The PDK used here is IHP SG13G2 with a modified .lib file: the timing, capacitance and power values were changed, while the .lef, .gds and wire RC files are unchanged. All results below are for the modified .lib, and differ from what the original PDK gives.

$ cat config.mk
export PLATFORM = ihp-sg13g2
export DESIGN_NAME = reg_write_arbiter_flat
export DESIGN_NICKNAME = d
export VERILOG_FILES = /design/src/rtl/reg_write_arbiter_if.sv /design/src/rtl/reg_write_arbiter.sv /design/src/flat_wrapper.sv
export SDC_FILE = /design/constraint.sdc
export NUM_CORES = 1
export LEC_CHECK = 0
export ABC_AREA = 1
export BUFFER_PORTS_ARGS = -buffer_cell sg13g2_buf_2
export CORE_MARGIN = 25
export CORE_UTILIZATION = 40
export CTS_BUF_LIST = sg13g2_buf_4
export DETAILED_ROUTE_END_ITERATION = 8
export HOLD_SLACK_MARGIN = 0.05
export LIB_FILES = /design/modified/sg13g2_stdcell_typ_1p20V_25C.lib
export PLACE_DENSITY = 0.67
export SYNTH_ARGS = -nofsm -noshare
export SYNTH_HDL_FRONTEND = slang
export SYNTH_SLANG_ARGS = --single-unit
$ cat constraint.sdc
create_clock -name clk -period 2.7 [get_ports clk]
set_clock_uncertainty 0.2 [all_clocks]
set_input_delay 0.27 -clock clk [delete_from_list [all_inputs] [get_ports clk]]
set_output_delay 0.27 -clock clk [all_outputs]
set_load 0.01 [all_outputs]
$ cat src/rtl/reg_write_arbiter_if.sv
`default_nettype none
// ============================================================================
// Module   : reg_write_arbiter_if
// Brief    : Requester-side bus of the shared-register write arbiter.
// Revision : 1.0 - initial release
// ============================================================================
interface reg_write_arbiter_if #(
    parameter int N     = 4,
    parameter int WIDTH = 8
);
    localparam int c_PW = (N > 1) ? $clog2(N) : 1;

    logic [N-1:0]       req;
    logic [N*WIDTH-1:0] wdata;
    logic [N-1:0]       ack;
    logic               reg_load;
    logic [WIDTH-1:0]   reg_d;
    logic               busy;
    logic [c_PW-1:0]    owner;

    // master = requester/CPU side, slave = the arbiter itself
    modport master (
        output req, wdata,
        input  ack, reg_load, reg_d, busy, owner
    );

    modport slave (
        input  req, wdata,
        output ack, reg_load, reg_d, busy, owner
    );
endinterface
`default_nettype wire

$ cat src/rtl/reg_write_arbiter.sv
`default_nettype none
// ============================================================================
// Module   : reg_write_arbiter
// Brief    : Round-robin write sequencer for one shared DFF-built register.
// Revision : 1.0 - initial release
// ============================================================================
module reg_write_arbiter #(
    parameter int N     = 4,
    parameter int WIDTH = 8
) (
    input  wire logic          clk,
    input  wire logic          rst,
    reg_write_arbiter_if.slave bus
);
    localparam int c_PW = (N > 1) ? $clog2(N) : 1;

    localparam logic [1:0] c_ST_IDLE = 2'd0;
    localparam logic [1:0] c_ST_LOAD = 2'd1;
    localparam logic [1:0] c_ST_ACK  = 2'd2;

    logic [1:0]       r_state;
    logic [1:0]       w_state_nxt;
    logic [c_PW-1:0]  r_ptr;
    logic [c_PW-1:0]  r_owner;
    logic [WIDTH-1:0] r_reg_d;

    logic             w_grant_valid;
    logic [c_PW-1:0]  w_grant_idx;
    logic [c_PW-1:0]  w_ptr_nxt;
    logic [N-1:0]     w_ack;

    // Scan from the highest offset down so the smallest offset from r_ptr wins.
    always_comb begin
        w_grant_valid = 1'b0;
        w_grant_idx   = '0;
        for (int k = N - 1; k >= 0; k--) begin
            if (bus.req[(int'(r_ptr) + k) % N]) begin
                w_grant_valid = 1'b1;
                w_grant_idx   = c_PW'((int'(r_ptr) + k) % N);
            end
        end
    end

    assign w_ptr_nxt = (r_owner == c_PW'(N - 1)) ? '0 : r_owner + 1'b1;

    // State register
    always_ff @(posedge clk) begin
        if (rst) begin
            r_state <= c_ST_IDLE;
        end else begin
            r_state <= w_state_nxt;
        end
    end

    // Next-state logic
    always_comb begin
        w_state_nxt = c_ST_IDLE;
        case (r_state)
            c_ST_IDLE: w_state_nxt = w_grant_valid ? c_ST_LOAD : c_ST_IDLE;
            c_ST_LOAD: w_state_nxt = c_ST_ACK;
            c_ST_ACK:  w_state_nxt = c_ST_IDLE;
            default:   w_state_nxt = c_ST_IDLE;
        endcase
    end

    // Grant capture and pointer advance; the write is frozen once sampled.
    always_ff @(posedge clk) begin
        if (rst) begin
            r_ptr   <= '0;
            r_owner <= '0;
            r_reg_d <= '0;
        end else begin
            if (r_state == c_ST_IDLE && w_grant_valid) begin
                r_owner <= w_grant_idx;
                r_reg_d <= bus.wdata[w_grant_idx*WIDTH +: WIDTH];
            end
            if (r_state == c_ST_ACK) begin
                r_ptr <= w_ptr_nxt;
            end
        end
    end

    // Output decode from registered state only
    always_comb begin
        w_ack = '0;
        if (r_state == c_ST_ACK) begin
            w_ack[r_owner] = 1'b1;
        end
    end

    assign bus.ack      = w_ack;
    assign bus.reg_load = (r_state == c_ST_LOAD);
    assign bus.busy     = (r_state != c_ST_IDLE);
    assign bus.reg_d    = r_reg_d;
    assign bus.owner    = r_owner;

endmodule
`default_nettype wire

$ cat src/flat_wrapper.sv
// flat-port wrapper written by rule: the top's interface ports become plain ports
module reg_write_arbiter_flat 
#(
    parameter int N     = 4,
    parameter int WIDTH = 8
)
  (clk, rst, bus_req, bus_wdata, bus_ack, bus_reg_load, bus_reg_d, bus_busy, bus_owner);
  reg_write_arbiter_if #(.N(N), .WIDTH(WIDTH)) bus_i ();
  input  wire logic clk;
  input  wire logic rst;
  input wire logic [$bits(bus_i.req)-1:0] bus_req;
  input wire logic [$bits(bus_i.wdata)-1:0] bus_wdata;
  output wire logic [$bits(bus_i.ack)-1:0] bus_ack;
  output wire logic [$bits(bus_i.reg_load)-1:0] bus_reg_load;
  output wire logic [$bits(bus_i.reg_d)-1:0] bus_reg_d;
  output wire logic [$bits(bus_i.busy)-1:0] bus_busy;
  output wire logic [$bits(bus_i.owner)-1:0] bus_owner;
  assign bus_i.req = bus_req;
  assign bus_i.wdata = bus_wdata;
  assign bus_ack = bus_i.ack;
  assign bus_reg_load = bus_i.reg_load;
  assign bus_reg_d = bus_i.reg_d;
  assign bus_busy = bus_i.busy;
  assign bus_owner = bus_i.owner;
  reg_write_arbiter #(.N(N), .WIDTH(WIDTH)) u_core (.clk(clk), .rst(rst), .bus(bus_i));
endmodule
$ cat ihp-sg13g2_excerpts/config.mk
# From ihp-sg13g2/config.mk (excerpt)
# A value set with ?= is a default, which the design's own settings replace.
export DONT_USE_CELLS += \
sg13g2_lgcp_1 \
sg13g2_sighold \
sg13g2_slgcp_1 \
sg13g2_dfrbp_2
export MIN_ROUTING_LAYER    ?= Metal2
export MAX_ROUTING_LAYER    ?= Metal5
$ cat ihp-sg13g2_excerpts/tech.lef
# From ihp-sg13g2/lef/sg13g2_tech.lef (excerpt)
LAYER Metal2
  TYPE ROUTING ;
  DIRECTION VERTICAL ;
  PITCH 0.48 ;
  WIDTH 0.20 ;
END Metal2
LAYER Metal3
  TYPE ROUTING ;
  DIRECTION HORIZONTAL ;
  PITCH 0.42 ;
  WIDTH 0.20 ;
END Metal3
LAYER Metal4
  TYPE ROUTING ;
  DIRECTION VERTICAL ;
  PITCH 0.48 ;
  WIDTH 0.20 ;
END Metal4
LAYER Metal5
  TYPE ROUTING ;
  DIRECTION HORIZONTAL ;
  PITCH 0.42 ;
  WIDTH 0.20 ;
END Metal5
# From ihp-sg13g2/lef/sg13g2_stdcell.lef (excerpt)
SITE CoreSite
  CLASS CORE ;
  SIZE 0.48 BY 3.78 ;
END CoreSite
$ cat ihp-sg13g2_excerpts/setRC.tcl
# From ihp-sg13g2/setRC.tcl (excerpt)
# Resistance in kohm and capacitance in pF, per um of wire. Final timing uses extracted values instead.
set_layer_rc -layer Metal2 -resistance 2.53519E-03 -capacitance 1.69121E-04
set_layer_rc -layer Metal3 -resistance 1.54329E-03 -capacitance 1.82832E-04
set_layer_rc -layer Metal4 -resistance 6.31424E-04 -capacitance 1.66454E-04
set_layer_rc -layer Metal5 -resistance 6.84051E-04 -capacitance 8.57431E-05
set_wire_rc -signal -resistance 2.07259E-03 -capacitance 1.73072E-04
set_wire_rc -clock -resistance 2.48603E-03 -capacitance 1.44812E-04
$ cat ihp-sg13g2_excerpts/modified/cells.lib
/* modified .lib: these are not the original PDK's values */
/* An excerpt, not the whole library; the values are the modified ones that the flow read. Cells:
   for some kinds of gate, the type with the most instances after synthesis of the first run. Some
   cells of the worst setup path after synthesis of the first run are included. Some of that path's
   arcs have their delay table, with only the index points near the path's slews and loads. Further
   tables are examples, with their first few index points only. Everything else is left out. */
/* /design/modified/sg13g2_stdcell_typ_1p20V_25C.lib (modified) */
library (sg13g2_stdcell_typ_1p20V_25C) {
  delay_model : table_lookup;
  capacitive_load_unit (1,pf);
  leakage_power_unit : "1pW";
  time_unit : "1ns";
  voltage_unit : "1V";
  input_threshold_pct_fall : 50;
  input_threshold_pct_rise : 50;
  nom_voltage : 1.2;
  output_threshold_pct_fall : 50;
  output_threshold_pct_rise : 50;
  slew_lower_threshold_pct_fall : 20;
  slew_lower_threshold_pct_rise : 20;
  slew_upper_threshold_pct_fall : 80;
  slew_upper_threshold_pct_rise : 80;
  power_lut_template (POWER_7x7ds1) {
    variable_1 : input_transition_time;
    variable_2 : total_output_net_capacitance;
  }
  lu_table_template (TIMING_DELAY_7x7ds1) {
    variable_1 : input_net_transition;
    variable_2 : total_output_net_capacitance;
  }
  power_lut_template (passive_POWER_7x1ds1) {
    variable_1 : input_transition_time;
  }
  cell (sg13g2_a21oi_1) {
    area : 9.072;
    cell_leakage_power : 170.571;
    pin (Y) {
      direction : "output";
      function : "!((A1*A2)+B1)";
      timing () {
        related_pin : "A1";
        timing_sense : negative_unate;
        timing_type : combinational;
        cell_rise (TIMING_DELAY_7x7ds1) {
          index_1 ("0.0186, 0.0966, 0.174");
          index_2 ("0.001, 0.0234");
          values ( \
            "0.0342444, 0.130453", \
            "0.0530329, 0.154148", \
            "0.0633177, 0.17407" \
          );
        }
      }
    }
    pin (A1) {
      direction : "input";
      capacitance : 0.00313448;
    }
    pin (A2) {
      direction : "input";
      capacitance : 0.00317147;
    }
    pin (B1) {
      direction : "input";
      capacitance : 0.00299342;
    }
  }
  cell (sg13g2_and2_1) {
    area : 9.072;
    cell_leakage_power : 196.782;
    pin (X) {
      direction : "output";
      function : "(A*B)";
      timing () {
        related_pin : "A";
        timing_sense : positive_unate;
        timing_type : combinational;
        cell_rise (TIMING_DELAY_7x7ds1) {
          index_1 ("0.0186, 0.0966");
          index_2 ("0.001, 0.0234, 0.039");
          values ( \
            "0.0490601, 0.0999607, 0.132301", \
            "0.0728805, 0.124501, 0.156785" \
          );
        }
      }
    }
    pin (A) {
      direction : "input";
      capacitance : 0.00322905;
    }
    pin (B) {
      direction : "input";
      capacitance : 0.00322087;
    }
  }
  cell (sg13g2_buf_16) {
    area : 45.36;
    cell_leakage_power : 1704.03;
    pin (X) {
      direction : "output";
      function : "A";
    }
    pin (A) {
      direction : "input";
      capacitance : 0.0235289;
    }
  }
  cell (sg13g2_buf_8) {
    area : 23.5872;
    pin (X) {
      direction : "output";
      function : "A";
      timing () {
        related_pin : "A";
        timing_sense : positive_unate;
        timing_type : combinational;
        cell_rise (TIMING_DELAY_7x7ds1) {
          index_1 ("0.0966, 0.174, 0.3294");
          index_2 ("0.001, 0.1872");
          values ( \
            "0.0824371, 0.147572", \
            "0.104083, 0.170945", \
            "0.135383, 0.206173" \
          );
        }
      }
    }
    pin (A) {
      direction : "input";
      capacitance : 0.0118208;
    }
  }
  cell (sg13g2_dfrbpq_1) {
    area : 48.9888;
    cell_leakage_power : 709.617;
    pin (Q) {
      direction : "output";
      function : "IQ";
      timing () {
        related_pin : "CLK";
        timing_sense : non_unate;
        timing_type : rising_edge;
        cell_rise (TIMING_DELAY_7x7ds1) {
          index_1 ("0.0186, 0.0966");
          index_2 ("0.001, 0.0234, 0.039");
          values ( \
            "0.0844085, 0.11964, 0.143031", \
            "0.104697, 0.140239, 0.163692" \
          );
        }
      }
    }
    pin (CLK) {
      direction : "input";
      capacitance : 0.0034898;
      internal_power () {
        rise_power (passive_POWER_7x1ds1) {
          index_1 ("0.0186, 0.0966");
          values ( \
            "0.0165702, 0.0159907" \
          );
        }
      }
    }
    pin (D) {
      direction : "input";
      capacitance : 0.00178872;
    }
    pin (RESET_B) {
      direction : "input";
      capacitance : 0.00640919;
    }
    ff (IQ,IQN) {
      clear : "RESET_B'";
      clocked_on : "CLK";
      next_state : "D";
    }
  }
  cell (sg13g2_inv_1) {
    area : 5.4432;
    cell_leakage_power : 56.0728;
    pin (Y) {
      direction : "output";
      function : "!(A)";
      timing () {
        related_pin : "A";
        timing_sense : negative_unate;
        timing_type : combinational;
        cell_rise (TIMING_DELAY_7x7ds1) {
          index_1 ("0.0186, 0.0966, 0.174");
          index_2 ("0.001, 0.0234");
          values ( \
            "0.0150122, 0.0619747", \
            "0.0290784, 0.0929867", \
            "0.0361053, 0.117552" \
          );
        }
      }
    }
    pin (A) {
      direction : "input";
      capacitance : 0.0030395;
    }
  }
  cell (sg13g2_nand2_1) {
    area : 7.2576;
    cell_leakage_power : 112.119;
    pin (Y) {
      direction : "output";
      function : "!(A*B)";
      timing () {
        related_pin : "A";
        timing_sense : negative_unate;
        timing_type : combinational;
        cell_rise (TIMING_DELAY_7x7ds1) {
          index_1 ("0.0186, 0.0966");
          index_2 ("0.001, 0.0234");
          values ( \
            "0.020219, 0.0773057", \
            "0.038898, 0.115267" \
          );
        }
      }
    }
    pin (A) {
      direction : "input";
      capacitance : 0.00323224;
    }
    pin (B) {
      direction : "input";
      capacitance : 0.00333549;
    }
  }
  cell (sg13g2_nor2_1) {
    area : 7.2576;
    cell_leakage_power : 77.9481;
    pin (Y) {
      direction : "output";
      function : "!(A+B)";
      timing () {
        related_pin : "B";
        timing_sense : negative_unate;
        timing_type : combinational;
        cell_rise (TIMING_DELAY_7x7ds1) {
          index_1 ("0.0186, 0.0966");
          index_2 ("0.001, 0.0234");
          values ( \
            "0.0219751, 0.104088", \
            "0.0361573, 0.125977" \
          );
        }
        cell_fall (TIMING_DELAY_7x7ds1) {
          index_1 ("0.0186, 0.0966, 0.174");
          index_2 ("0.001, 0.0234, 0.039");
          values ( \
            "0.013602, 0.0457192, 0.0670908", \
            "0.0267818, 0.0742642, 0.0974584", \
            "0.033817, 0.0955773, 0.122877" \
          );
        }
      }
      internal_power () {
        related_pin : "B";
        rise_power (POWER_7x7ds1) {
          index_1 ("0.0186, 0.0966");
          index_2 ("0.001, 0.0234, 0.039");
          values ( \
            "0.00380024, 0.00451104, 0.00451531", \
            "0.00365832, 0.00408012, 0.00414054" \
          );
        }
      }
    }
    pin (A) {
      direction : "input";
      capacitance : 0.00331434;
    }
    pin (B) {
      direction : "input";
      capacitance : 0.00318178;
    }
  }
  cell (sg13g2_nor2_2) {
    area : 10.8864;
    pin (Y) {
      direction : "output";
      function : "!(A+B)";
      timing () {
        related_pin : "B";
        timing_sense : negative_unate;
        timing_type : combinational;
        cell_rise (TIMING_DELAY_7x7ds1) {
          index_1 ("0.0186, 0.0966");
          index_2 ("0.039, 0.0648");
          values ( \
            "0.0898845, 0.136252", \
            "0.111553, 0.158246" \
          );
        }
      }
    }
    pin (A) {
      direction : "input";
      capacitance : 0.00632562;
    }
    pin (B) {
      direction : "input";
      capacitance : 0.00610871;
    }
  }
  cell (sg13g2_nor3_1) {
    area : 9.072;
    pin (Y) {
      direction : "output";
      function : "!(A+B+C)";
      timing () {
        related_pin : "A";
        timing_sense : negative_unate;
        timing_type : combinational;
        cell_rise (TIMING_DELAY_7x7ds1) {
          index_1 ("0.0186, 0.0966");
          index_2 ("0.001, 0.0234");
          values ( \
            "0.0475953, 0.170873", \
            "0.0634508, 0.18785" \
          );
        }
      }
    }
    pin (A) {
      direction : "input";
      capacitance : 0.00328197;
    }
    pin (B) {
      direction : "input";
      capacitance : 0.00329426;
    }
    pin (C) {
      direction : "input";
      capacitance : 0.00315965;
    }
  }
  cell (sg13g2_nor3_2) {
    area : 16.3296;
    pin (Y) {
      direction : "output";
      function : "!(A+B+C)";
      timing () {
        related_pin : "B";
        timing_sense : negative_unate;
        timing_type : combinational;
        cell_fall (TIMING_DELAY_7x7ds1) {
          index_1 ("0.0186, 0.0966, 0.174");
          index_2 ("0.001, 0.0468, 0.078");
          values ( \
            "0.0161176, 0.0490034, 0.0705324", \
            "0.0328678, 0.0780636, 0.10112", \
            "0.0422199, 0.100252, 0.127043" \
          );
        }
      }
    }
    pin (A) {
      direction : "input";
      capacitance : 0.00627806;
    }
    pin (B) {
      direction : "input";
      capacitance : 0.00626946;
    }
    pin (C) {
      direction : "input";
      capacitance : 0.00607332;
    }
  }
  cell (sg13g2_o21ai_1) {
    area : 9.072;
    cell_leakage_power : 155.767;
    pin (Y) {
      direction : "output";
      function : "!((A1+A2)*B1)";
      timing () {
        related_pin : "A1";
        timing_sense : negative_unate;
        timing_type : combinational;
        cell_rise (TIMING_DELAY_7x7ds1) {
          index_1 ("0.0186, 0.0966, 0.174");
          index_2 ("0.001, 0.0234");
          values ( \
            "0.0387681, 0.129704", \
            "0.055302, 0.148499", \
            "0.0660527, 0.164584" \
          );
        }
      }
      internal_power () {
        related_pin : "B1";
        rise_power (POWER_7x7ds1) {
          index_1 ("0.0186, 0.0966, 0.174");
          index_2 ("0.001, 0.0234, 0.039");
          values ( \
            "0.00262373, 0.00341938, 0.00340757", \
            "0.00238613, 0.00305371, 0.00311408", \
            "0.00261584, 0.0028296, 0.00304085" \
          );
        }
      }
    }
    pin (A1) {
      direction : "input";
      capacitance : 0.00367499;
    }
    pin (A2) {
      direction : "input";
      capacitance : 0.00364125;
    }
    pin (B1) {
      direction : "input";
      capacitance : 0.0034985;
    }
  }
  cell (sg13g2_tiehi) {
    area : 7.2576;
    cell_leakage_power : 78.9699;
    pin (L_HI) {
      direction : "output";
      function : "1";
    }
  }
  cell (sg13g2_xnor2_1) {
    area : 14.5152;
    cell_leakage_power : 305.784;
    pin (Y) {
      direction : "output";
      function : "!(A^B)";
      timing () {
        related_pin : "A";
        timing_sense : non_unate;
        timing_type : combinational;
        cell_rise (TIMING_DELAY_7x7ds1) {
          index_1 ("0.0186, 0.0966, 0.174");
          index_2 ("0.001, 0.0234");
          values ( \
            "0.0315497, 0.108121", \
            "0.0475239, 0.126778", \
            "0.0574474, 0.142893" \
          );
        }
      }
    }
    pin (A) {
      direction : "input";
      capacitance : 0.00792672;
    }
    pin (B) {
      direction : "input";
      capacitance : 0.00717452;
    }
  }
}
# results with the modified .lib
# ---- The excerpt's cells in the synthesized netlist of the first run
# lib_cell n area_um2
set synth_cell_usage {}
lappend synth_cell_usage {nor2_1 27 196.0}
lappend synth_cell_usage {nor3_1 24 217.7}
lappend synth_cell_usage {dfrbpq_1 14 685.8}
lappend synth_cell_usage {nor2_2 12 130.6}
lappend synth_cell_usage {inv_1 10 54.4}
lappend synth_cell_usage {o21ai_1 9 81.6}
lappend synth_cell_usage {nand2_1 8 58.1}
lappend synth_cell_usage {nor3_2 7 114.3}
lappend synth_cell_usage {and2_1 3 27.2}
lappend synth_cell_usage {a21oi_1 2 18.1}
lappend synth_cell_usage {buf_16 1 45.4}
lappend synth_cell_usage {buf_8 1 23.6}
lappend synth_cell_usage {xnor2_1 1 14.5}
lappend synth_cell_usage {tiehi 1 7.3}
lappend synth_cell_usage {{other types (11)} 38 393.7}
lappend synth_cell_usage {total 158 2068.4}

# ---- Slew, load and delay along the worst setup path after synthesis of the first run
# No wires, ideal clock.
dict set report synth_launch {
  kind {input port to flip-flop}
  port_arrival_ns 0.2700
}
# lib_cell pins edge_in_out input_transition_ns fanout load_pF arc_delay_ns
set synth_path_arcs {}
lappend synth_path_arcs {inv_1 A->Y fall->rise 0.0000 1 0.0033 0.0160}
lappend synth_path_arcs {nor2_1 B->Y rise->fall 0.0129 1 0.0064 0.0201}
lappend synth_path_arcs {nor2_2 A->Y fall->rise 0.0198 2 0.0096 0.0405}
lappend synth_path_arcs {nor2_2 B->Y rise->fall 0.0352 2 0.0095 0.0223}
lappend synth_path_arcs {nor2_2 A->Y fall->rise 0.0215 1 0.0063 0.0348}
lappend synth_path_arcs {nor2_2 A->Y rise->fall 0.0272 2 0.0090 0.0228}
lappend synth_path_arcs {nor2_1 B->Y fall->rise 0.0164 1 0.0064 0.0412}
lappend synth_path_arcs {nor2b_2 A->Y rise->fall 0.0443 9 0.0306 0.0424}
lappend synth_path_arcs {nor2_2 B->Y fall->rise 0.0397 9 0.0410 0.0993}
lappend synth_path_arcs {buf_8 A->X rise->rise 0.1145 10 0.0542 0.1062}
lappend synth_path_arcs {nor2b_2 A->Y rise->fall 0.0386 1 0.0033 0.0175}
lappend synth_path_arcs {nor3_1 A->Y fall->rise 0.0141 1 0.0063 0.0757}
lappend synth_path_arcs {nor3_2 B->Y rise->fall 0.0741 1 0.0018 0.0288}
dict set report synth_capture {
  t_arrival_ns 0.8373
  required_time_ns 2.4371
  path_slack_ns 1.5998
}

# results with the modified .lib
==> flow_metrics.env, run 1 <==
export IMPL_status="complete, no violations"
export IMPL_ff_latch_area_um2=686
export IMPL_die_area_um2=14900
export IMPL_tritoncts="done"
export IMPL_ys_warnings_count=1
export IMPL_hold_path_class="reg -> reg"
export IMPL_postSynthAreaPerCell_um2=13.1
export IMPL_leakagePower_nw=178
export IMPL_drive_gt1_frac=0.350
export IMPL_timing_reg2reg_setup_slack_ps=1230
export IMPL_area_growth_syn_to_layout_pct=40.0
export IMPL_postRouteAntennaNets=0
export IMPL_fin_nets=286
export IMPL_timing_worst_setup_path_type="reg -> reg"
export IMPL_timing_critical_path_cells="buf_1 -> nor2_1 -> nor3_2 -> nor2_1 -> inv_2 -> nor2_2 -> nor2_1 -> nor2b_2 -> nor2_2 -> buf_1 -> buf_1 -> nor2_1 -> nor3_1 -> nor2b_1 -> o21ai_1"
export IMPL_cp_buffers_inverters=4
export IMPL_dp_final_hpwl_mm=4.60
export IMPL_drc=0
export IMPL_totalNegativeSetupSlack_ps=0
export IMPL_power_report_internal_total_uw=667
export IMPL_clkLatencyLatePin_ps=160
export IMPL_io_pins=54
export IMPL_worstSetupPathDepth=15
export IMPL_crit_arrival_ps=1370
export IMPL_yosys_register_bits=14
export IMPL_tightestPinTransition_ps=233
export IMPL_rows=18
export IMPL_p_sw_uw=188
export IMPL_n_fill_cell=291
export IMPL_cts_sink_count=14
export IMPL_max_slew_margin=0.907
export IMPL_cts_repair_timing_setup_buffer_count=0
export IMPL_route_detailed_vias_per_inst=5.14
export IMPL_worst_path_max_delay_cell="sg13g2_buf_1"
export IMPL_synth_seq_area_share=0.332
export IMPL_worst_path_dominant_cell_family="buffers and inverters"
export IMPL_placeableCoreArea_um2=4830
export IMPL_cp_end_kind="register"
export IMPL_ff2ff_path_depth=15
export IMPL_wl_per_cell_um=22.2
export IMPL_achievable_freq_ghz=0.679
export IMPL_power_switching_fraction=0.220
export IMPL_power_combinational_fraction=0.317
export IMPL_postSynthCellCount=158
export IMPL_r2r_end="u_core.bus.reg_d[0]"
export IMPL_grt_first_pass_wirelength_mm=8.54
export IMPL_setup_viol=0
export IMPL_gp_congestion=0.529
export IMPL_detail_route_wirelength_metal2_mm=3.02
export IMPL_htree_levels=1
export IMPL_root_buffer="sg13g2_buf_4"
export IMPL_die_width_um=122
export IMPL_finalWorstPathRequiredPeriod_ps=1470
export IMPL_grt_util_all_layers=0.0532
export IMPL_powerDensity_nw_per_um2=295
export IMPL_post_cts_resized_instances=0
export IMPL_power_share_sequential=0.577
export IMPL_pin_count_of_the_biggest_net_entering_global_routing=9
export IMPL_timing_critical_path_from="u_core.r_ptr[0]"
export IMPL_cts_buffers=3
export IMPL_hold_violations=0
export IMPL_fanout_violations=0
export IMPL_crit_reg2reg_launch="u_core.r_ptr[0]"
export IMPL_dr_first_iter_drc_count=80
export IMPL_initial_core_utilization=0.428
export IMPL_synth_distinct_cells=25
export IMPL_firstDrtPassIters=4
export IMPL_vias=1264
export IMPL_number_of_global_route_vias_before_repair=1315
export IMPL_cts_buffer_depth=2
export IMPL_detailroute_wirelength_metal3_mm=2.29
export IMPL_cp_data_required_time_ps=2590
export IMPL_fp_dieH_um=122
export IMPL_worstSetupEndpoint="u_core.bus.reg_d[0]"
export IMPL_layout_worst_path_cycle_share=0.546
export IMPL_ir_worst_vdd_v=0.00427
export IMPL_worst_setup_path_start_kind="register"
export IMPL_whs_ps=56.2
export IMPL_top_layer_used="Metal4"
export IMPL_worst_path_most_repeated_cell="sg13g2_nor2_1"
export IMPL_final_max_slew_viol_count=0
export IMPL_wl_metal4_um=158
export IMPL_taps=0
export IMPL_p_clk_frac=0.106
export IMPL_grt_setup_unrepaired="false"
export IMPL_cts_reportedPaths_clkPinSlew_ps=50
export IMPL_critical_path_max_stage_delay_ps=200
export IMPL_grt_antenna_before_repair=0
export IMPL_number_of_violations_of_the_max_capacitance_limit=0
export IMPL_numPortBuffers=53
export IMPL_antennaDiodeCount=0
export IMPL_detailed_route_wire_length_mm=5.47
export IMPL_multiInputGateArea_um2=1200
export IMPL_synth_area_um2=2070
export IMPL_worst_path_fanout_max=8
export IMPL_grt_residual_overflow=0
export IMPL_synth_top_flop_cell="sg13g2_dfrbpq_1"
==> metrics by stage <==
step           utilization  power, mW  instance area, um^2  setup WS (ps)  cells
3_5_place_dp         0.543      0.736                 2620           1250    229
3_3_place_gp         0.543      0.732                 2620           1270    229
6_report             0.599      0.855                 2900           1230    246
4_1_cts              0.599      0.858                 2900           1230    246
5_1_grt              0.599      0.892                 2900           1080    246
2_1_floorplan            -      0.670                 2160           1600    171
==> placed cells by master (no fill, tap or decap), types with 4 or more instances in the layout <==
cell	instances
sg13g2_buf_2	53
sg13g2_nor2_1	27
sg13g2_nor3_1	24
sg13g2_nor2b_1	15
sg13g2_dlygate4sd3_1	14
sg13g2_dfrbpq_1	14
sg13g2_tiehi	14
sg13g2_nor2_2	12
sg13g2_inv_1	10
sg13g2_o21ai_1	9
sg13g2_nand2_1	8
sg13g2_buf_1	8
sg13g2_nor3_2	7
sg13g2_nand2b_1	4
sg13g2_nand2b_2	4
sg13g2_nand3_1	4
==> how the worst min path moves through the flow <==
stage | from | end | slack [ps] | cells past startpoint
floorplan | u_core.r_state[1] | u_core.r_state[1] | -60 | 1
global placement | u_core.r_state[1] | u_core.r_state[1] | -50 | 1
detailed placement | u_core.r_state[1] | u_core.r_state[1] | -50 | 1
CTS | u_core.bus.owner[0] | u_core.r_ptr[1] | 50 | 3
global route | u_core.r_ptr[1] | u_core.r_ptr[1] | 80 | 2
finish | u_core.bus.owner[0] | u_core.r_ptr[1] | 60 | 3
==> cells in the mapped netlist (2+ instances only) <==
library cell | instances | share of area
sg13g2_dfrbpq_1 | 14 | 0.33
sg13g2_inv_2 | 3 | 0.011
sg13g2_nor2_2 | 12 | 0.063
sg13g2_and2_1 | 3 | 0.013
sg13g2_nor2b_1 | 15 | 0.066
sg13g2_inv_1 | 10 | 0.026
sg13g2_nand2b_2 | 4 | 0.028
sg13g2_nand2_1 | 8 | 0.028
sg13g2_nor3_2 | 7 | 0.055
sg13g2_o21ai_1 | 9 | 0.039
sg13g2_a21oi_1 | 2 | 0.0088
sg13g2_nor3_1 | 24 | 0.11
sg13g2_nand3_1 | 4 | 0.018
sg13g2_nor2b_2 | 3 | 0.018
sg13g2_nor2_1 | 27 | 0.095
sg13g2_nand2b_1 | 4 | 0.018
==> layer usage <==
metal	vias up	global-route usage
Metal5	-	0
Metal2	546	0.143
Metal1	684	-
Metal3	34	0.0781
Metal4	0	0
==> what timing repair did <==
action,in CTS,in global routing
setup endpoints to repair,0,0
endpoints found under the hold margin,14,0
hold buffers,14,0
==> worst reg2reg max path, stage by stage (launching register included) <==
cell             delay, ps
sg13g2_dfrbpq_1        100
sg13g2_buf_1           200
sg13g2_nor2_1           80
sg13g2_nor3_2           70
sg13g2_nor2_1           30
sg13g2_inv_2            20
sg13g2_nor2_2           20
sg13g2_nor2_1           50
sg13g2_nor2b_2          30
sg13g2_nor2_2           70
sg13g2_buf_1           150
sg13g2_buf_1           200
sg13g2_nor2_1           40
sg13g2_nor3_1           60
sg13g2_nor2b_1          30
sg13g2_o21ai_1          50
==> flip-flops by register name (all words and copies together), names as in the netlist <==
name and flops:
u_core.bus.reg_d 8, u_core.bus.owner 2, u_core.r_ptr 2, u_core.r_state 2
==> final cells by class <==
| type | instances | share of cell area |
|---|---|---|
| inverters | 14 | 0.0326 |
| multi-input cells | 126 | 0.415 |
| tie cells | 14 | 0.0351 |
| repair buffers | 75 | 0.265 |
| clock buffers | 3 | 0.0150 |
| flip-flops and latches | 14 | 0.237 |
==> kinds of logic after synthesis <==
kind of cell,synth area share
AO/OA/AOI/OAI,0.0605
XOR/XNOR,0.0140
buffers and inverters,0.0833
flip-flops,0.332
other,0.00351
AND/OR/NAND/NOR,0.507
==> power by group through the flow <==
| stage | Clock [mW] | Sequential [mW] | Combinational (mW) |
|---|---|---|---|
| floorplan | 0 | 0.503 | 0.166 |
| global placement | 0 | 0.501 | 0.231 |
| detailed placement | 0 | 0.501 | 0.235 |
| CTS | 0.0936 | 0.493 | 0.271 |
| global route | 0.0998 | 0.496 | 0.297 |
| finish | 0.0908 | 0.493 | 0.271 |
Power figures use the tool's default switching activity.
==> inputs of run 2 (changes only) <==
--- a/config.mk
+++ b/config.mk
@@ -13,7 +13,7 @@
 export DETAILED_ROUTE_END_ITERATION = 8
 export HOLD_SLACK_MARGIN = 0.05
 export LIB_FILES = /design/modified/sg13g2_stdcell_typ_1p20V_25C.lib
-export PLACE_DENSITY = 0.67
+export PLACE_DENSITY = 0.7
 export SYNTH_ARGS = -nofsm -noshare
 export SYNTH_HDL_FRONTEND = slang
 export SYNTH_SLANG_ARGS = --single-unit
==> constraint.sdc (replaced) <==
create_clock -name clk -period 1.35 [get_ports clk]
set_clock_uncertainty 0.2 [all_clocks]
set_input_delay 0.135 -clock clk [delete_from_list [all_inputs] [get_ports clk]]
set_output_delay 0.135 -clock clk [all_outputs]
set_load 0.01 [all_outputs]
# results with the modified .lib
==> run 2 against run 1 <==
  * Final area up 19%
  * Largest power group unchanged
  * Critical endpoint is now bus_ack[3]
  * Via count increased by 15%
  * Global-route usage increased by 0.79 points
  * Non-clock buffer count up 33
  * Sequential cell count did not move
  * Core utilization rose by 11 points
  * Routed wire length increased by 16%
  * Largest cell class is now buffers
  * Sequential share of layout area fell by 3.7 points
  * Power grew 110%
==> flow_metrics.env, run 2 (synthesis results as in run 1) <==
export IMPL_cts_buffers=3
export IMPL_achievable_freq_ghz=0.787
export IMPL_cp_buffers_inverters=4
export IMPL_clkLatencyLatePin_ps=160
export IMPL_cts_sink_count=14
export IMPL_ff2ff_path_depth=13
export IMPL_fin_nets=319
export IMPL_rows=18
export IMPL_max_slew_margin=0.899
export IMPL_grt_first_pass_wirelength_mm=9.83
export IMPL_detailed_route_wire_length_mm=6.36
export IMPL_gp_congestion=0.593
export IMPL_cts_reportedPaths_clkPinSlew_ps=50
export IMPL_final_max_slew_viol_count=0
export IMPL_number_of_global_route_vias_before_repair=1478
export IMPL_hold_path_class="reg -> reg"
export IMPL_placed_cells=230
export IMPL_die_area_um2=14900
export IMPL_worst_path_dominant_cell_family="buffers and inverters"
export IMPL_grt_antenna_before_repair=0
export IMPL_timing_critical_path_cells="dlygate4sd3_1 -> inv_1 -> nand2_2 -> inv_1 -> nand2_2 -> nor2_1 -> buf_2"
export IMPL_initial_core_utilization=0.428
export IMPL_layout_worst_path_cycle_share=0.942
export IMPL_number_of_violations_of_the_max_capacitance_limit=0
export IMPL_post_route_util=0.710
export IMPL_taps=0
export IMPL_gr_layer_usage_metal4=0.00485
export IMPL_htree_levels=1
export IMPL_status="complete, no violations"
export IMPL_io_pins=54
export IMPL_leakagePower_nw=152
export IMPL_finalWorstPathRequiredPeriod_ps=1270
export IMPL_drc=0
export IMPL_tritoncts="done"
export IMPL_grt_residual_overflow=0
export IMPL_min_delay_path_depth=2
export IMPL_cp_data_required_time_ps=1010
export IMPL_powerDensity_nw_per_um2=519
export IMPL_worst_path_max_delay_cell="sg13g2_dlygate4sd3_1"
export IMPL_dr_first_iter_drc_count=66
export IMPL_firstDrtPassIters=4
export IMPL_numPortBuffers=53
export IMPL_totalNegativeSetupSlack_ps=0
export IMPL_postRouteAntennaNets=0
export IMPL_tightestPinTransition_ps=253
export IMPL_setup_viol=0
export IMPL_gr_metal2_demand_resource=0.155
export IMPL_hold_violations=0
export IMPL_ir_worst_vdd_v=0.00634
export IMPL_timing_worst_setup_path_type="reg -> out"
export IMPL_area_growth_syn_to_layout_pct=66.0
export IMPL_worst_setup_path_start_kind="register"
export IMPL_cts_buffer_depth=2
export IMPL_worstSetupPathDepth=7
export IMPL_root_buffer="sg13g2_buf_4"
export IMPL_cp_end_kind="output pin"
export IMPL_largest_register_ffs=8
export IMPL_critical_path_max_stage_delay_ps=330
export IMPL_global_route_usage_metal3=0.0929
export IMPL_final_common_cell="sg13g2_buf_2"
export IMPL_dp_final_hpwl_mm=4.39
export IMPL_die_width_um=122
export IMPL_post_layout_nonfiller_instances=279
export IMPL_drive_gt1_frac=0.315
export IMPL_wl_per_cell_um=22.8
export IMPL_crit_arrival_ps=940
export IMPL_worst_path_fanout_max=4
export IMPL_fanout_violations=0
export IMPL_vias=1457
export IMPL_placeableCoreArea_um2=4830
export IMPL_grt_busiest_layer="Metal2"
export IMPL_grt_util_all_layers=0.0611
export IMPL_fp_dieH_um=122
export IMPL_most_common_layout_cells="sg13g2_buf_2, sg13g2_dlygate4sd3_1, sg13g2_nor2_1"
export IMPL_cts_repair_timing_setup_buffer_count=0
export IMPL_route_detailed_vias_per_inst=5.22
export IMPL_n_fill_cell=230
export IMPL_antennaDiodeCount=0
export IMPL_pin_count_of_the_biggest_net_entering_global_routing=9
## run 2: cell types whose count changed in the layout (fill, tap and decap cells not counted)
cell | before | now
sg13g2_dlygate4sd3_1 | 14 | 46
sg13g2_nand2_1 | 8 | 6
sg13g2_nand2_2 | 0 | 2
sg13g2_buf_1 | 8 | 9
## run 2: layout make-up
class	instances	area, um^2	area share
sequential	14	686	0.200
tie	14	102	0.0296
inverter	14	94.3	0.0275
timing repair buffer	108	1300	0.378
clock buffer	3	43.5	0.0127
multi-input combinational	126	1210	0.353
## run 2: report_power, final
| part | internal, mW | switching, mW | total [mW] |
|---|---|---|---|
| combinational | 0.347 | 0.261 | 0.608 |
| clock | 0.0786 | 0.107 | 0.186 |
| sequential | 0.961 | 0.0281 | 0.989 |
## run 2: final timing paths
kind                            slack, ps         startpoint                  end
worst max-delay path                   80  u_core.r_state[0]           bus_ack[3]
worst min-delay path                   60    u_core.r_ptr[1]      u_core.r_ptr[1]
worst max register to register        160    u_core.r_ptr[0]  u_core.bus.reg_d[1]
worst min register to register         60    u_core.r_ptr[1]      u_core.r_ptr[1]
## run 2: per-layer routing
metal   wire length [um]  share of wire  up-vias
Metal4               254          0.040        0
Metal2              3420           0.54      661
Metal5                 0              0        -
Metal3              2680           0.42       41
Metal1                 -              -      755
## run 2: worst reg2reg max path, stage delays in order, from the launching register on
cell             delay [ps]
sg13g2_dfrbpq_1         170
sg13g2_buf_1            120
sg13g2_xor2_1            80
sg13g2_nor2_2            30
sg13g2_nor2_2            30
sg13g2_nor2_2            20
sg13g2_nor2_1            40
sg13g2_nor2b_2           20
sg13g2_nor2_2            80
sg13g2_buf_1            160
sg13g2_nor2_1            40
sg13g2_nor3_1            60
sg13g2_nor2b_1           30
sg13g2_o21ai_1           40
## run 2: what timing repair did
| action | in CTS | in global routing |
|---|---|---|
| endpoints found under the hold margin | 14 | 0 |
| hold buffers | 46 | 0 |
| endpoints found under the setup margin | 0 | 2 |
| gates resized for setup | 0 | 2 |
## run 2: per-stage QoR
stage / cell area, um^2 / power (mW) / setup WS [ps] / hold WS (ps)
after floorplan: 2160 / 1.34 / 331 / -60.1
after global placement: 2630 / 1.47 / 208 / -52.2
after detailed placement: 2630 / 1.47 / 180 / -52.2
after CTS: 3430 / 1.77 / 15.9 / 60.4
after global routing: 3430 / 1.86 / -4.55 / 88.2
final: 3430 / 1.78 / 78.7 / 61.1
==> inputs of run 3 (changes only) <==
--- a/config.mk
+++ b/config.mk
@@ -14,6 +14,7 @@
 export HOLD_SLACK_MARGIN = 0.05
 export LIB_FILES = /design/modified/sg13g2_stdcell_typ_1p20V_25C.lib
 export PLACE_DENSITY = 0.7
+export SLEW_MARGIN = 40
 export SYNTH_ARGS = -nofsm -noshare
 export SYNTH_HDL_FRONTEND = slang
 export SYNTH_SLANG_ARGS = --single-unit
==> constraint.sdc (replaced) <==
create_clock -name clk -period 1.35 [get_ports clk]
set_clock_uncertainty 0.2 [all_clocks]
set_input_delay 0.135 -clock clk [delete_from_list [all_inputs] [get_ports clk]]
set_output_delay 0.135 -clock clk [all_outputs]
set_load 0.02 [all_outputs]
# results with the modified .lib
==> run 3 against run 2 <==
  * Combinational power is 3.5% higher
  * Critical endpoint is now u_core.bus.reg_d[1]
  * Power is 1.1% higher
  * Final area fell by 0.21%
  * Clock-buffer cell count stayed put
  * Critical path depth up 6
  * Worst hold slack got worse by 1.1 ps
  * Sequential power about the same
  * Non-clock buffer count did not move
  * Global-route usage about the same
  * Sequential share of layout area about the same
  * Via count fell by 1.2%
==> flow_metrics.env, run 3 (synthesis results as in run 1) <==
export IMPL_p_clk_frac=0.103
export IMPL_largest_register_ffs=8
export IMPL_worst_setup_path_start_kind="register"
export IMPL_powerDensity_nw_per_um2=526
export IMPL_route_detailed_vias_per_inst=5.16
export IMPL_die_width_um=122
export IMPL_die_area_um2=14900
export IMPL_power_switching_fraction=0.231
export IMPL_firstDrtPassIters=4
export IMPL_drc=0
export IMPL_status="complete, no violations"
export IMPL_grt_util_all_layers=0.0614
export IMPL_worst_path_max_delay_cell="sg13g2_dfrbpq_1"
export IMPL_cts_buffer_depth=2
export IMPL_taps=0
export IMPL_layout_worst_path_cycle_share=0.882
export IMPL_htree_levels=1
export IMPL_cp_data_required_time_ps=1250
export IMPL_timing_critical_path_cells="buf_1 -> xor2_1 -> nor2_2 -> nor2_2 -> nor2_2 -> nor2_1 -> nor2b_2 -> nor2_2 -> buf_1 -> nor2_1 -> nor3_1 -> nor2b_1 -> o21ai_1"
export IMPL_number_of_global_route_vias_before_repair=1476
export IMPL_antennaDiodeCount=0
export IMPL_min_delay_path_depth=2
export IMPL_totalNegativeSetupSlack_ps=0
export IMPL_fin_nets=319
export IMPL_gp_congestion=0.593
export IMPL_most_common_layout_cells="sg13g2_buf_2, sg13g2_dlygate4sd3_1, sg13g2_nor2_1"
export IMPL_fanout_violations=0
export IMPL_dr_first_iter_drc_count=75
export IMPL_grt_first_pass_wirelength_mm=9.88
export IMPL_n_fill_cell=233
export IMPL_pin_count_of_the_biggest_net_entering_global_routing=9
export IMPL_hold_violations=0
export IMPL_number_of_violations_of_the_max_capacitance_limit=0
export IMPL_wl_metal4_um=280
export IMPL_post_route_util=0.709
export IMPL_crit_arrival_ps=1090
export IMPL_detailroute_wirelength_metal3_mm=2.69
export IMPL_final_setup_worst_slack_ps=159
export IMPL_power_combinational_fraction=0.349
export IMPL_worst_path_fanout_max=7
export IMPL_wl_per_cell_um=22.8
export IMPL_final_common_cell="sg13g2_buf_2"
export IMPL_power_share_sequential=0.548
export IMPL_detailed_route_wire_length_mm=6.35
export IMPL_cts_sink_count=14
export IMPL_finalWorstPathRequiredPeriod_ps=1190
export IMPL_vias=1439
export IMPL_grt_residual_overflow=0
export IMPL_cp_end_kind="register"
export IMPL_detail_route_wirelength_metal2_mm=3.39
export IMPL_postRouteAntennaNets=0
export IMPL_io_pins=54
export IMPL_numPortBuffers=53
export IMPL_clkLatencyLatePin_ps=160
export IMPL_ff2ff_path_depth=13
export IMPL_achievable_freq_ghz=0.840
export IMPL_initial_core_utilization=0.428
export IMPL_cts_buffers=3
export IMPL_pre_cts_slack_ps=180
export IMPL_area_growth_syn_to_layout_pct=65.6
export IMPL_tritoncts="done"
export IMPL_critical_path_max_stage_delay_ps=170
export IMPL_final_max_slew_viol_count=0
export IMPL_grt_setup_unrepaired="false"
export IMPL_placeableCoreArea_um2=4830
export IMPL_worst_path_most_repeated_cell="sg13g2_nor2_2"
export IMPL_dp_final_hpwl_mm=4.39
export IMPL_drive_gt1_frac=0.308
export IMPL_rows=18
export IMPL_whs_ps=60.0
export IMPL_cts_reportedPaths_clkPinSlew_ps=50
export IMPL_power_report_internal_total_mw=1.39
export IMPL_timing_worst_setup_path_type="reg -> reg"
export IMPL_max_slew_margin=0.900
export IMPL_hold_path_class="reg -> reg"
export IMPL_p_sw_uw=417
export IMPL_ir_worst_vdd_v=0.00644
export IMPL_setup_viol=0
export IMPL_leakagePower_nw=152
export IMPL_grt_antenna_before_repair=0
export IMPL_tightestPinTransition_ps=250
export IMPL_fp_dieH_um=122
export IMPL_root_buffer="sg13g2_buf_4"
run 3: cell count changes in the layout (fill, tap and decap cells not counted):
cell / delta
sg13g2_nand2_1: +2
sg13g2_nand2_2: -2
run 3: through the flow:
step           cells  power, mW  cell area (um^2)
5_1_grt          279       1.88              3430
3_3_place_gp     230       1.49              2630
2_1_floorplan    171       1.36              2160
6_report         279       1.80              3430
4_1_cts          279       1.80              3430
3_5_place_dp     230       1.49              2630
run 3: layout make-up:
| cell class | instances | area (um^2) | area share |
|---|---|---|---|
| clock buffers | 3 | 43.5 | 0.0127 |
| multi-input cells | 126 | 1200 | 0.351 |
| tie cells | 14 | 102 | 0.0297 |
| flip-flops and latches | 14 | 686 | 0.200 |
| repair buffers | 108 | 1300 | 0.379 |
| inverters | 14 | 94.3 | 0.0275 |
run 3: what timing repair did:
action                                 in CTS  in global routing
setup buffers                               0                  0
endpoints found under the hold margin      14                  0
resized for setup                           0                  0
hold buffers                               46                  0
run 3: power by group through the flow:
stage	Sequential, mW	Combinational [mW]	Clock [mW]
3_5_place_dp	1.00	0.487	0
4_1_cts	0.988	0.619	0.190
6_report	0.988	0.629	0.185
2_1_floorplan	1.03	0.337	0
3_3_place_gp	1.00	0.486	0
5_1_grt	0.993	0.679	0.207
run 3: worst max-delay path, delay by kind of cell (launching register included):
family | cells | cell delay (ps)
xor gates and xnor gates | 1 | 80
buffers and inverters | 2 | 280
DFF | 1 | 170
and+or+nand+nor | 9 | 350
AOI/OAI and AO/OA | 1 | 40
run 3: worst paths after layout:
check | from | endpoint | slack, ps
setup / recovery | u_core.r_ptr[0] | u_core.bus.reg_d[1] | 160
hold / removal | u_core.r_ptr[1] | u_core.r_ptr[1] | 60
setup reg to reg | u_core.r_ptr[0] | u_core.bus.reg_d[1] | 160
hold reg to reg | u_core.r_ptr[1] | u_core.r_ptr[1] | 60
run 3: per-layer routing:
layer,global-route usage,share of wire,vias up
Metal2,0.156,0.53,644
Metal1,-,-,754
Metal3,0.0932,0.42,41
Metal4,0.00485,0.044,0
Metal5,0,0,-
